`src/rtl/onehot_req_capture_if.sv`:
```
// Grant handshake between the request capture stage and its consumer (the 4x2 encoder).
// The capture stage drives the one-hot grant and valid; the consumer returns ack.
interface onehot_req_capture_if;
    logic [3:0] q;
    logic       valid;
    logic       ack;

    modport master (
        output q,
        output valid,
        input  ack
    );

    modport slave (
        input  q,
        input  valid,
        output ack
    );
endinterface

```
`src/rtl/onehot_req_capture.sv`:
```
// Synchronise, debounce and latch rising edges on four request lines, then grant them one at a
// time as a one-hot word. Define ROUND_ROBIN_EN for round-robin, else fixed priority (ch3 highest).
module onehot_req_capture #(
    parameter int unsigned DB_CYCLES = 4
) (
    input  logic                 clk,
    input  logic                 rst_n,
    input  logic [3:0]           raw,
    onehot_req_capture_if.master bus,
    output logic [3:0]           pending,
    output logic                 overflow
);

    localparam int unsigned CNT_W = $clog2(DB_CYCLES) + 1;
    localparam logic [CNT_W-1:0] CNT_MAX = CNT_W'(DB_CYCLES - 1);

    logic [3:0]       s1_q, s2_q;
    logic [3:0]       stable_q, stable_d;
    logic [3:0]       stable_prev_q;
    logic [CNT_W-1:0] cnt_q [4];
    logic [CNT_W-1:0] cnt_d [4];
    logic [3:0]       pending_q, pending_d;
    logic             overflow_q, overflow_d;
    logic [3:0]       q_q, q_d;
    logic             valid_q, valid_d;
    logic [3:0]       ev;
    logic [3:0]       clr;
    logic [3:0]       sel;

    // Debounce: the stable level flips only after DB_CYCLES consecutive differing samples.
    always_comb begin
        stable_d = stable_q;
        for (int k = 0; k < 4; k++) begin
            cnt_d[k] = '0;
            if (s2_q[k] != stable_q[k]) begin
                if (cnt_q[k] == CNT_MAX) begin
                    stable_d[k] = s2_q[k];
                end else begin
                    cnt_d[k] = cnt_q[k] + CNT_W'(1);
                end
            end
        end
    end

    assign ev  = stable_q & ~stable_prev_q;
    assign clr = (valid_q && bus.ack) ? q_q : 4'b0000;

`ifdef ROUND_ROBIN_EN
    logic [1:0] ptr_q, ptr_d;
    logic [1:0] sel_idx;
    logic [1:0] idx;

    always_comb begin
        sel     = 4'b0000;
        sel_idx = ptr_q;
        idx     = ptr_q;
        for (int i = 1; i <= 4; i++) begin
            idx = ptr_q + 2'(i);
            if (sel == 4'b0000 && pending_q[idx]) begin
                sel     = 4'(1) << idx;
                sel_idx = idx;
            end
        end
    end
`else
    // Ascending scan, last hit wins: channel 3 dominates.
    always_comb begin
        sel = 4'b0000;
        for (int k = 0; k < 4; k++) begin
            if (pending_q[k]) begin
                sel = 4'(1) << k;
            end
        end
    end
`endif

    always_comb begin
        // A fresh event on the channel being accepted wins over the clear.
        pending_d  = (pending_q & ~clr) | ev;
        overflow_d = |(ev & pending_q & ~clr);
        q_d        = q_q;
        valid_d    = valid_q;
`ifdef ROUND_ROBIN_EN
        ptr_d      = ptr_q;
`endif
        if (valid_q && bus.ack) begin
            valid_d = 1'b0;
            q_d     = 4'b0000;
        end else if (!valid_q && pending_q != 4'b0000) begin
            valid_d = 1'b1;
            q_d     = sel;
`ifdef ROUND_ROBIN_EN
            ptr_d   = sel_idx;
`endif
        end
    end

    always_ff @(posedge clk) begin
        if (!rst_n) begin
            s1_q          <= '0;
            s2_q          <= '0;
            stable_q      <= '0;
            stable_prev_q <= '0;
            pending_q     <= '0;
            overflow_q    <= 1'b0;
            q_q           <= '0;
            valid_q       <= 1'b0;
            for (int k = 0; k < 4; k++) begin
                cnt_q[k] <= '0;
            end
`ifdef ROUND_ROBIN_EN
            ptr_q         <= 2'd3;
`endif
        end else begin
            s1_q          <= raw;
            s2_q          <= s1_q;
            stable_q      <= stable_d;
            stable_prev_q <= stable_q;
            pending_q     <= pending_d;
            overflow_q    <= overflow_d;
            q_q           <= q_d;
            valid_q       <= valid_d;
            for (int k = 0; k < 4; k++) begin
                cnt_q[k] <= cnt_d[k];
            end
`ifdef ROUND_ROBIN_EN
            ptr_q         <= ptr_d;
`endif
        end
    end

    assign bus.q     = q_q;
    assign bus.valid = valid_q;
    assign pending   = pending_q;
    assign overflow  = overflow_q;

endmodule
```
`src/flat_wrapper.sv`:
```
// flat-port wrapper written by rule: the top's interface ports become plain ports
module onehot_req_capture_flat 
#(
    parameter int unsigned DB_CYCLES = 4
)
  (clk, rst_n, raw, pending, overflow, bus_q, bus_valid, bus_ack);
  onehot_req_capture_if bus_i ();
  input  logic clk;
  input  logic rst_n;
  input  logic [3:0] raw;
  output logic [3:0] pending;
  output logic overflow;
  output wire logic [$bits(bus_i.q)-1:0] bus_q;
  output wire logic [$bits(bus_i.valid)-1:0] bus_valid;
  input wire logic [$bits(bus_i.ack)-1:0] bus_ack;
  assign bus_q = bus_i.q;
  assign bus_valid = bus_i.valid;
  assign bus_i.ack = bus_ack;
  onehot_req_capture #(.DB_CYCLES(DB_CYCLES)) u_core (.clk(clk), .rst_n(rst_n), .raw(raw), .bus(bus_i), .pending(pending), .overflow(overflow));
endmodule
```
`config.mk`:
```
export PLATFORM = asap7
export DESIGN_NAME = onehot_req_capture_flat
export DESIGN_NICKNAME = d
export VERILOG_FILES = /design/src/rtl/onehot_req_capture_if.sv /design/src/rtl/onehot_req_capture.sv /design/src/flat_wrapper.sv
export SDC_FILE = /design/constraint.sdc
export NUM_CORES = 1
export LEC_CHECK = 0
export ABC_AREA = 1
export ABC_CLOCK_PERIOD_IN_PS = 580
export BUFFER_PORTS_ARGS = -buffer_cell BUFx4_ASAP7_75t_R
export CAP_MARGIN = 0
export CORE_UTILIZATION = 25
export CORNER = WC
export DETAILED_ROUTE_END_ITERATION = 6
export PLACE_DENSITY_LB_ADDON = 0.08
export SLEW_MARGIN = 20
export SYNTH_ARGS = -nofsm -noshare
export SYNTH_HDL_FRONTEND = slang
export SYNTH_SLANG_ARGS = --single-unit
```
`constraint.sdc`:
```
# times in ps, capacitances in fF
create_clock -name clk -period 580 [get_ports clk]
set_input_delay 116 -clock clk [delete_from_list [all_inputs] [get_ports clk]]
set_output_delay 116 -clock clk [all_outputs]
set_load 2 [all_outputs]
```
After elaboration in Yosys (flattened, before gate mapping)
Memories as Yosys holds them, arrays and structs flattened.
Index checks and enable logic that the tools add are counted.
{ "word_totals": {"regBits": 26, "latch_bits": 0, "mem_bits_rw": 12, "romBits": 0, "wordCells": 65, "n_memories": 1} }
{ "classes": {"add_sub_neg": 4, "mul": 0, "div_mod_pow": 0, "magnitude_cmp": 0, "n_eq_ne": 8, "shifts": 0, "mux": 19, "n_bitwise": 12, "reduce_logical": 10} }
{ "memory_table": {"columns": ["name", "depth", "word_bits", "rd", "rd_ports_with_merged_regs", "wr", "line_no", "rtl"], "rows": [
  ["u_core.cnt_q", 4, 3, 4, 0, 4, "onehot_req_capture.sv:20", "logic [CNT_W-1:0] cnt_q [4];"]
]} }
{ "op_table": {"columns": ["cell", "n"], "rows": [
  ["$mux W3", 13],
  ["$and A4 B4 Y4", 4],
  ["$add A3 B1 Y3 const B", 4],
  ["$eq A3 B2 Y1 const B", 4],
  ["$mux W4", 2],
  ["$not A4 Y4", 2],
  ["$reduce_and A2 Y1", 4],
  ["$ne A1 B1 Y1", 4],
  ["$or A1 B1 Y1", 4],
  ["$or A4 B4 Y4", 1],
  ["$reduce_bool A4 Y1", 1],
  ["$reduce_or A4 Y1", 1],
  ["$mux W1", 3],
  ["$logic_and A1 B1 Y1", 2],
  ["$mux W2", 1],
  ["$reduce_or A2 Y1", 1],
  ["$logic_not A1 Y1", 1],
  ["$not A1 Y1", 1]
]} }

Longest topological paths before layout
Gate-level depths: netlist (run 1).
{ "logic_depth": {"word_depth": 5, "depth_mapped": 6} }

Worst setup path before layout (run 1)
No wires, ideal clock.
{ "synth_path": {"kind": "register to output", "start": "reg u_core.pending_q[3], in the netlist u_core.pending[3]", "end": "out pending[3]", "t_arrival_ps": 165.3, "t_required_ps": 464.0, "slack_ps": 298.7, "path_stages_with_launch": 3, "n_path_buf": 1, "cell_sequence": "DFFHQNx1 -> INVx2 -> BUFx2"} }
{ "synth_rtl": {"columns": ["item", "line_no", "rtl"], "rows": [
  ["start, declared", "onehot_req_capture.sv:22", "logic [3:0] pending_q, pending_d;"],
  ["start signal, assigned", "onehot_req_capture.sv:119", "pending_q <= pending_d;"],
  ["end, declared", "flat_wrapper.sv:11", "output logic [3:0] pending;"]
]} }
No word-level cell between the ends.

Final worst setup path (run 1)
{ "layout_path": {"start": "reg u_core.valid_q, in the netlist u_core.bus.valid", "end": "out bus_valid"} }
{ "layout_rtl": {"columns": ["item", "line_no", "rtl"], "rows": [
  ["start, declared", "onehot_req_capture.sv:25", "logic valid_q, valid_d;"],
  ["start signal, assigned", "onehot_req_capture.sv:122", "valid_q <= valid_d;"],
  ["end, declared", "flat_wrapper.sv:14", "output wire logic [$bits(bus_i.valid)-1:0] bus_valid;"]
]} }
No word-level cell between the ends.

==> flow_metrics.py, run 1 <==
metrics = {
    "run_status": {
        "status": "finished clean",
    },
    "floorplan": {
        "start_util": 0.257,
        "io_pins": 17,
        "dieArea_um2": 135,
        "die_height_um": 11.6,
        "core_area_um2": 90.3,
        "die_w_um": 11.6,
        "rows": 35,
    },
    "worst_setup_path": {
        "critPathArrivalTime_ps": 338,
        "cp-start-kind": "flip-flop",
        "criticalPathCategory": "reg -> out",
        "endpoint_kind": "primary output",
        "ff2ff_path_depth": 4,
        "cp_data_required_time_ps": 464,
        "cp_max_fo": 8,
    },
    "route": {
        "drtPass1Iterations": 2,
        "vias_per_cell": 4.68,
        "drc": 0,
        "vias": 1155,
        "postRouteAntennaNets": 0,
        "drt_wl_total_um": 322,
        "drt-initial-drc-count": 23,
        "wl_per_cell_um": 1.30,
    },
    "final_layout": {
        "final_common_cell": "DFFHQNx1",
        "areaGrowthSynthToFinish_pct": 14.7,
        "final_area_um2": 26.6,
        "diodes": 0,
        "stdcell_count": 247,
        "final_layout_size_suffix_gt1_frac": 0.294,
        "layout_common_cells": "38 x DFFHQNx1, 27 x NOR2x1, 18 x INVx1",
        "finalNetCount": 185,
    },
    "synth": {
        "synthesis.area_um2": 23.2,
        "ys_types": 22,
        "ys_warn_count": 1,
        "ys_seq_area_frac": 0.478,
        "syn_area_per_cell_um2": 0.146,
        "syn_inst": 159,
        "yosys_register_bits": 38,
        "synth_nets": 166,
    },
    "global_route": {
        "grt_first_pass_wirelength_um": 550,
        "track_usage": 0.0323,
        "use_m3": 0.0610,
        "grt-busiest-layer": "M2",
        "grt_max_degree": 18,
        "grt_use_m4": 0.0177,
        "grtUsagem2": 0.0674,
        "grt_pass1_vias": 1256,
        "grt_overflow": 0,
    },
    "placed_design": {
        "hpwlAfterDp_um": 254,
        "place_inst": 241,
        "gp_congestion": 0.498,
        "pre_cts_ws_ps": 219,
        "io_buffers": 16,
        "dpl-instance-area_um2": 26.1,
    },
    "clocking": {
        "postCtsSetupBuffers": 0,
        "path_clk_slew_ps": 50,
        "clkLatencyLatePin_ps": 76,
        "cts_sinks": 38,
        "cts_hold_buf": 0,
        "cts_resized": 0,
        "cts_tree": "done",
        "clock_path_buffers": 2,
        "cts_max_level": 2,
        "root_buffer": "BUFx2",
        "cts_buffers": 5,
    },
    "sta": {
        "setup_violations": 0,
        "timing.final.ws_setup_ps": 126,
        "fin_crit_ps": 454,
        "fin_worst_skew_ps": 7.14,
        "fin_setup_tns_ps": 0,
        "slew_headroom": 0.341,
        "fmax_ghz": 2.20,
        "hold_viol": 0,
        "worst_slew_pin_slew_ps": 211,
        "post-route-period-util": 0.782,
        "rsz0062_at_grt": "false",
        "slew_viol_final": 0,
    },
    "power": {
        "p_per_area_nw_per_um2": 3540,
        "ir_drop_mv": 0.824,
        "finalPower_uw": 94.1,
        "leakagePower_uw": 0.334,
    },
    "min_path": {
        "hold-path-cell-count": 1,
        "worst_hold_path_type": "reg -> reg",
    },
    "job": {
        "maxCapViolations": 0,
    },
}
flip-flops by register name (all words and copies together) (netlist names):
name	flops
u_core.cnt_q	12
u_core.bus.q	4
u_core.pending	4
u_core.s1_q	4
u_core.s2_q	4
u_core.stable_prev_q	4
u_core.stable_q	4
u_core.bus.valid	1
u_core.overflow	1
worst max-delay path, cell delays in order (launching register included):
cell and delay (ps):
DFFHQNx1 175, INVx11 33, BUFx4 52
final cells by class:
type | count | area (µm²)
clock buffers | 6 | 0.481
fillers | 408 | 63.7
inverters | 26 | 1.47
multi-input cells | 91 | 9.87
flip-flops and latches | 38 | 11.1
well taps | 70 | 2.04
repair buffers | 16 | 1.63
stage by stage:
step	utilization	hold slack, ps
after detailed placement	0.289	73.0
after CTS	0.294	68.9
after global routing	0.294	65.4
after floorplan	-	70.7
final	0.294	66.5
after global placement	0.289	72.3
worst paths after layout:
kind / slack [ps] / from / to
setup reg to reg: 238 / u_core.bus.valid / u_core.overflow
setup / recovery: 126 / u_core.bus.valid / bus_valid
hold / removal: 66 / u_core.s1_q[1] / u_core.s2_q[1]
hold reg to reg: 66 / u_core.s1_q[1] / u_core.s2_q[1]
synth_stat cells (all sizes together):
master	count	area share
AND2	11	0.042
AND3	4	0.015
AOI21	14	0.070
BUF	4	0.032
DFFHQN	38	0.48
INV	26	0.064
NAND2	3	0.014
NAND3	3	0.021
NOR2	27	0.10
NOR3	5	0.040
OA21	9	0.040
OAI21	8	0.040
OR3	2	0.0076
OR4	1	0.0044
XNOR2	4	0.030
kinds of logic (layout without fill, tap and decap cells):
group / Yosys count / in the layout / synth area share
XOR/XNOR: 4 / 4 / 0.0302
AND/OR/NAND/NOR: 56 / 56 / 0.245
AO/OA/AOI/OAI: 31 / 31 / 0.150
flip-flops: 38 / 38 / 0.478
buffers and inverters: 30 / 48 / 0.0957
per-layer routing:
layer  share of wire  up-vias  wire length [µm]
M1                 -      522                 -
M2              0.45      599               144
M3              0.46       26               147
M4             0.068        8                22
M5             0.025        0                 8
M6                 0        0                 0
M7                 0        -                 0
power breakdown:
group	switching, µW	internal [µW]	total, µW
combinational	2.40	1.95	4.57
sequential	0.695	61.3	62.1
clock	18.0	9.37	27.4
total	21.1	72.6	94.1
Note: power is estimated with default switching activity, not from simulation.
==> inputs of run 2 (changes only) <==
Settings changed: ABC_CLOCK_PERIOD_IN_PS 580 to 450.
Clock period 580 ps to 450 ps, I/O delays scaled along.
==> run 2 against run 1 <==
Net effect: total power is 40% higher; sequential share of layout area is 0.54 points lower; register-to-register slack worse by 120 ps; sequential cell count stayed put; worst setup slack worse by 94 ps; highest routed layer unchanged; count of clock-buffer cells in the layout is 2 higher; first-iteration DRC count is 52% lower; routed wire length is 3.1% higher; clock skew is 0.42 ps lower; global-route usage is 0.10 points higher; via count is 6.0% higher; worst hold slack worse by 21 ps; critical endpoint unchanged.
==> flow_metrics.py, run 2 (synthesis gave the netlist of run 1 again) <==
metrics = {
    "power": {
        "ir_drop_mv": 1.04,
        "p_per_area_nw_per_um2": 4880,
        "leakagePower_uw": 0.340,
        "finalPower_uw": 131,
    },
    "floorplan": {
        "start_util": 0.257,
        "rows": 35,
        "io_pins": 17,
        "core_area_um2": 90.3,
        "die_height_um": 11.6,
        "die_w_um": 11.6,
        "dieArea_um2": 135,
    },
    "clocking": {
        "postCtsSetupBuffers": 0,
        "clkLatencyLatePin_ps": 77,
        "path_clk_slew_ps": 53,
        "cts_hold_buf": 0,
        "cts_tree": "done",
        "root_buffer": "BUFx2",
        "cts_sinks": 38,
        "cts_resized": 0,
        "clock_path_buffers": 2,
        "cts_max_level": 2,
        "cts_buffers": 5,
    },
    "global_route": {
        "track_usage": 0.0333,
        "grt_pass1_vias": 1262,
        "grt_max_degree": 18,
        "grt_first_pass_wirelength_um": 565,
        "grt_overflow": 0,
    },
    "sta": {
        "worst_slew_pin_slew_ps": 193,
        "fin_crit_ps": 418,
        "timing.final.ws_setup_ps": 32.3,
        "rsz0062_at_grt": "false",
        "setup_violations": 0,
        "hold_viol": 0,
        "fmax_ghz": 2.39,
        "slew_viol_final": 0,
        "post-route-period-util": 0.928,
        "fin_worst_skew_ps": 6.72,
        "slew_headroom": 0.398,
        "fin_setup_tns_ps": 0,
    },
    "final_layout": {
        "final_layout_size_suffix_gt1_frac": 0.306,
        "multi_input_area_um2": 9.87,
        "fillers": 414,
        "finalNetCount": 186,
        "regMostFlops": "u_core.cnt_q",
        "largest_reg_flops": 12,
        "areaGrowthSynthToFinish_pct": 16.2,
        "layout_common_cells": "38 x DFFHQNx1, 27 x NOR2x1, 18 x INVx1",
        "regArea_um2": 11.1,
        "final_common_cell": "DFFHQNx1",
        "diodes": 0,
    },
    "route": {
        "vias": 1224,
        "drt-initial-drc-count": 11,
        "postRouteAntennaNets": 0,
        "drc": 0,
        "vias_per_cell": 4.90,
        "drtPass1Iterations": 2,
        "wl_per_cell_um": 1.33,
        "drt_wl_total_um": 332,
    },
    "worst_setup_path": {
        "ff2ff_path_depth": 4,
        "critPathArrivalTime_ps": 328,
        "ff2ff_setup_slack_ps": 119,
        "r2r_end": "u_core.overflow",
        "cp_data_required_time_ps": 360,
        "criticalPathCategory": "reg -> out",
        "endpoint_kind": "primary output",
        "cp_max_fo": 8,
        "r2r-start": "u_core.bus.valid",
        "cp-start-kind": "flip-flop",
    },
    "placed_design": {
        "hpwlAfterDp_um": 259,
        "gp_congestion": 0.505,
        "pre_cts_ws_ps": 125,
        "io_buffers": 16,
    },
    "run_status": {
        "status": "finished clean",
    },
    "min_path": {
        "whs_endpoint": "u_core.s1_q[2]",
        "worst_hold_path_type": "in -> reg",
        "hp-start": "raw[2]",
        "hold-path-cell-count": 2,
    },
    "job": {
        "maxCapViolations": 0,
    },
}
## run 2: final cells by class
class / instances / area share
Tap cell: 70 / 0.0758
Clock buffer: 8 / 0.0282
Multi-Input combinational cell: 91 / 0.367
Inverter: 26 / 0.0547
Timing Repair Buffer: 17 / 0.0633
Sequential cell: 38 / 0.411
## run 2: stage by stage
step	util	area, µm²	hold slack (ps)	std cells
2_1_floorplan	-	23.2	70.7	159
5_1_grt	0.298	26.9	35.1	250
3_3_place_gp	0.290	26.2	72.5	242
4_1_cts	0.298	26.9	41.8	250
6_report	0.298	26.9	45.3	250
3_5_place_dp	0.290	26.2	71.9	242
## run 2: layer usage
layer | global-route usage | up-vias | wire length, µm
M1 | - | 526 | -
M6 | 0 | 0 | 0
M2 | 0.0699 | 655 | 147
M4 | 0.0186 | 7 | 25
M7 | 0 | - | 0
M3 | 0.0631 | 36 | 152
M5 | 0.0119 | 0 | 8
## run 2: report_power, final
group          switching [µW]  total (µW)  internal [µW]
Sequential              0.891        79.9           78.9
Combinational            3.11        5.85           2.51
Clock                    24.6        45.6           21.0
## run 2: worst max-delay path, stage by stage, from the launching register on
cell and delay [ps]:
DFFHQNx1 167, INVx11 32, BUFx4 51
## run 2: how the worst max path moves through the flow
stage / start / end
after floorplan: u_core.pending[3] / pending[3]
after global placement: u_core.bus.valid / bus_valid
after detailed placement: u_core.bus.valid / u_core.overflow
after CTS: u_core.bus.valid / bus_valid
after global routing: u_core.bus.valid / bus_valid
final: u_core.bus.valid / bus_valid
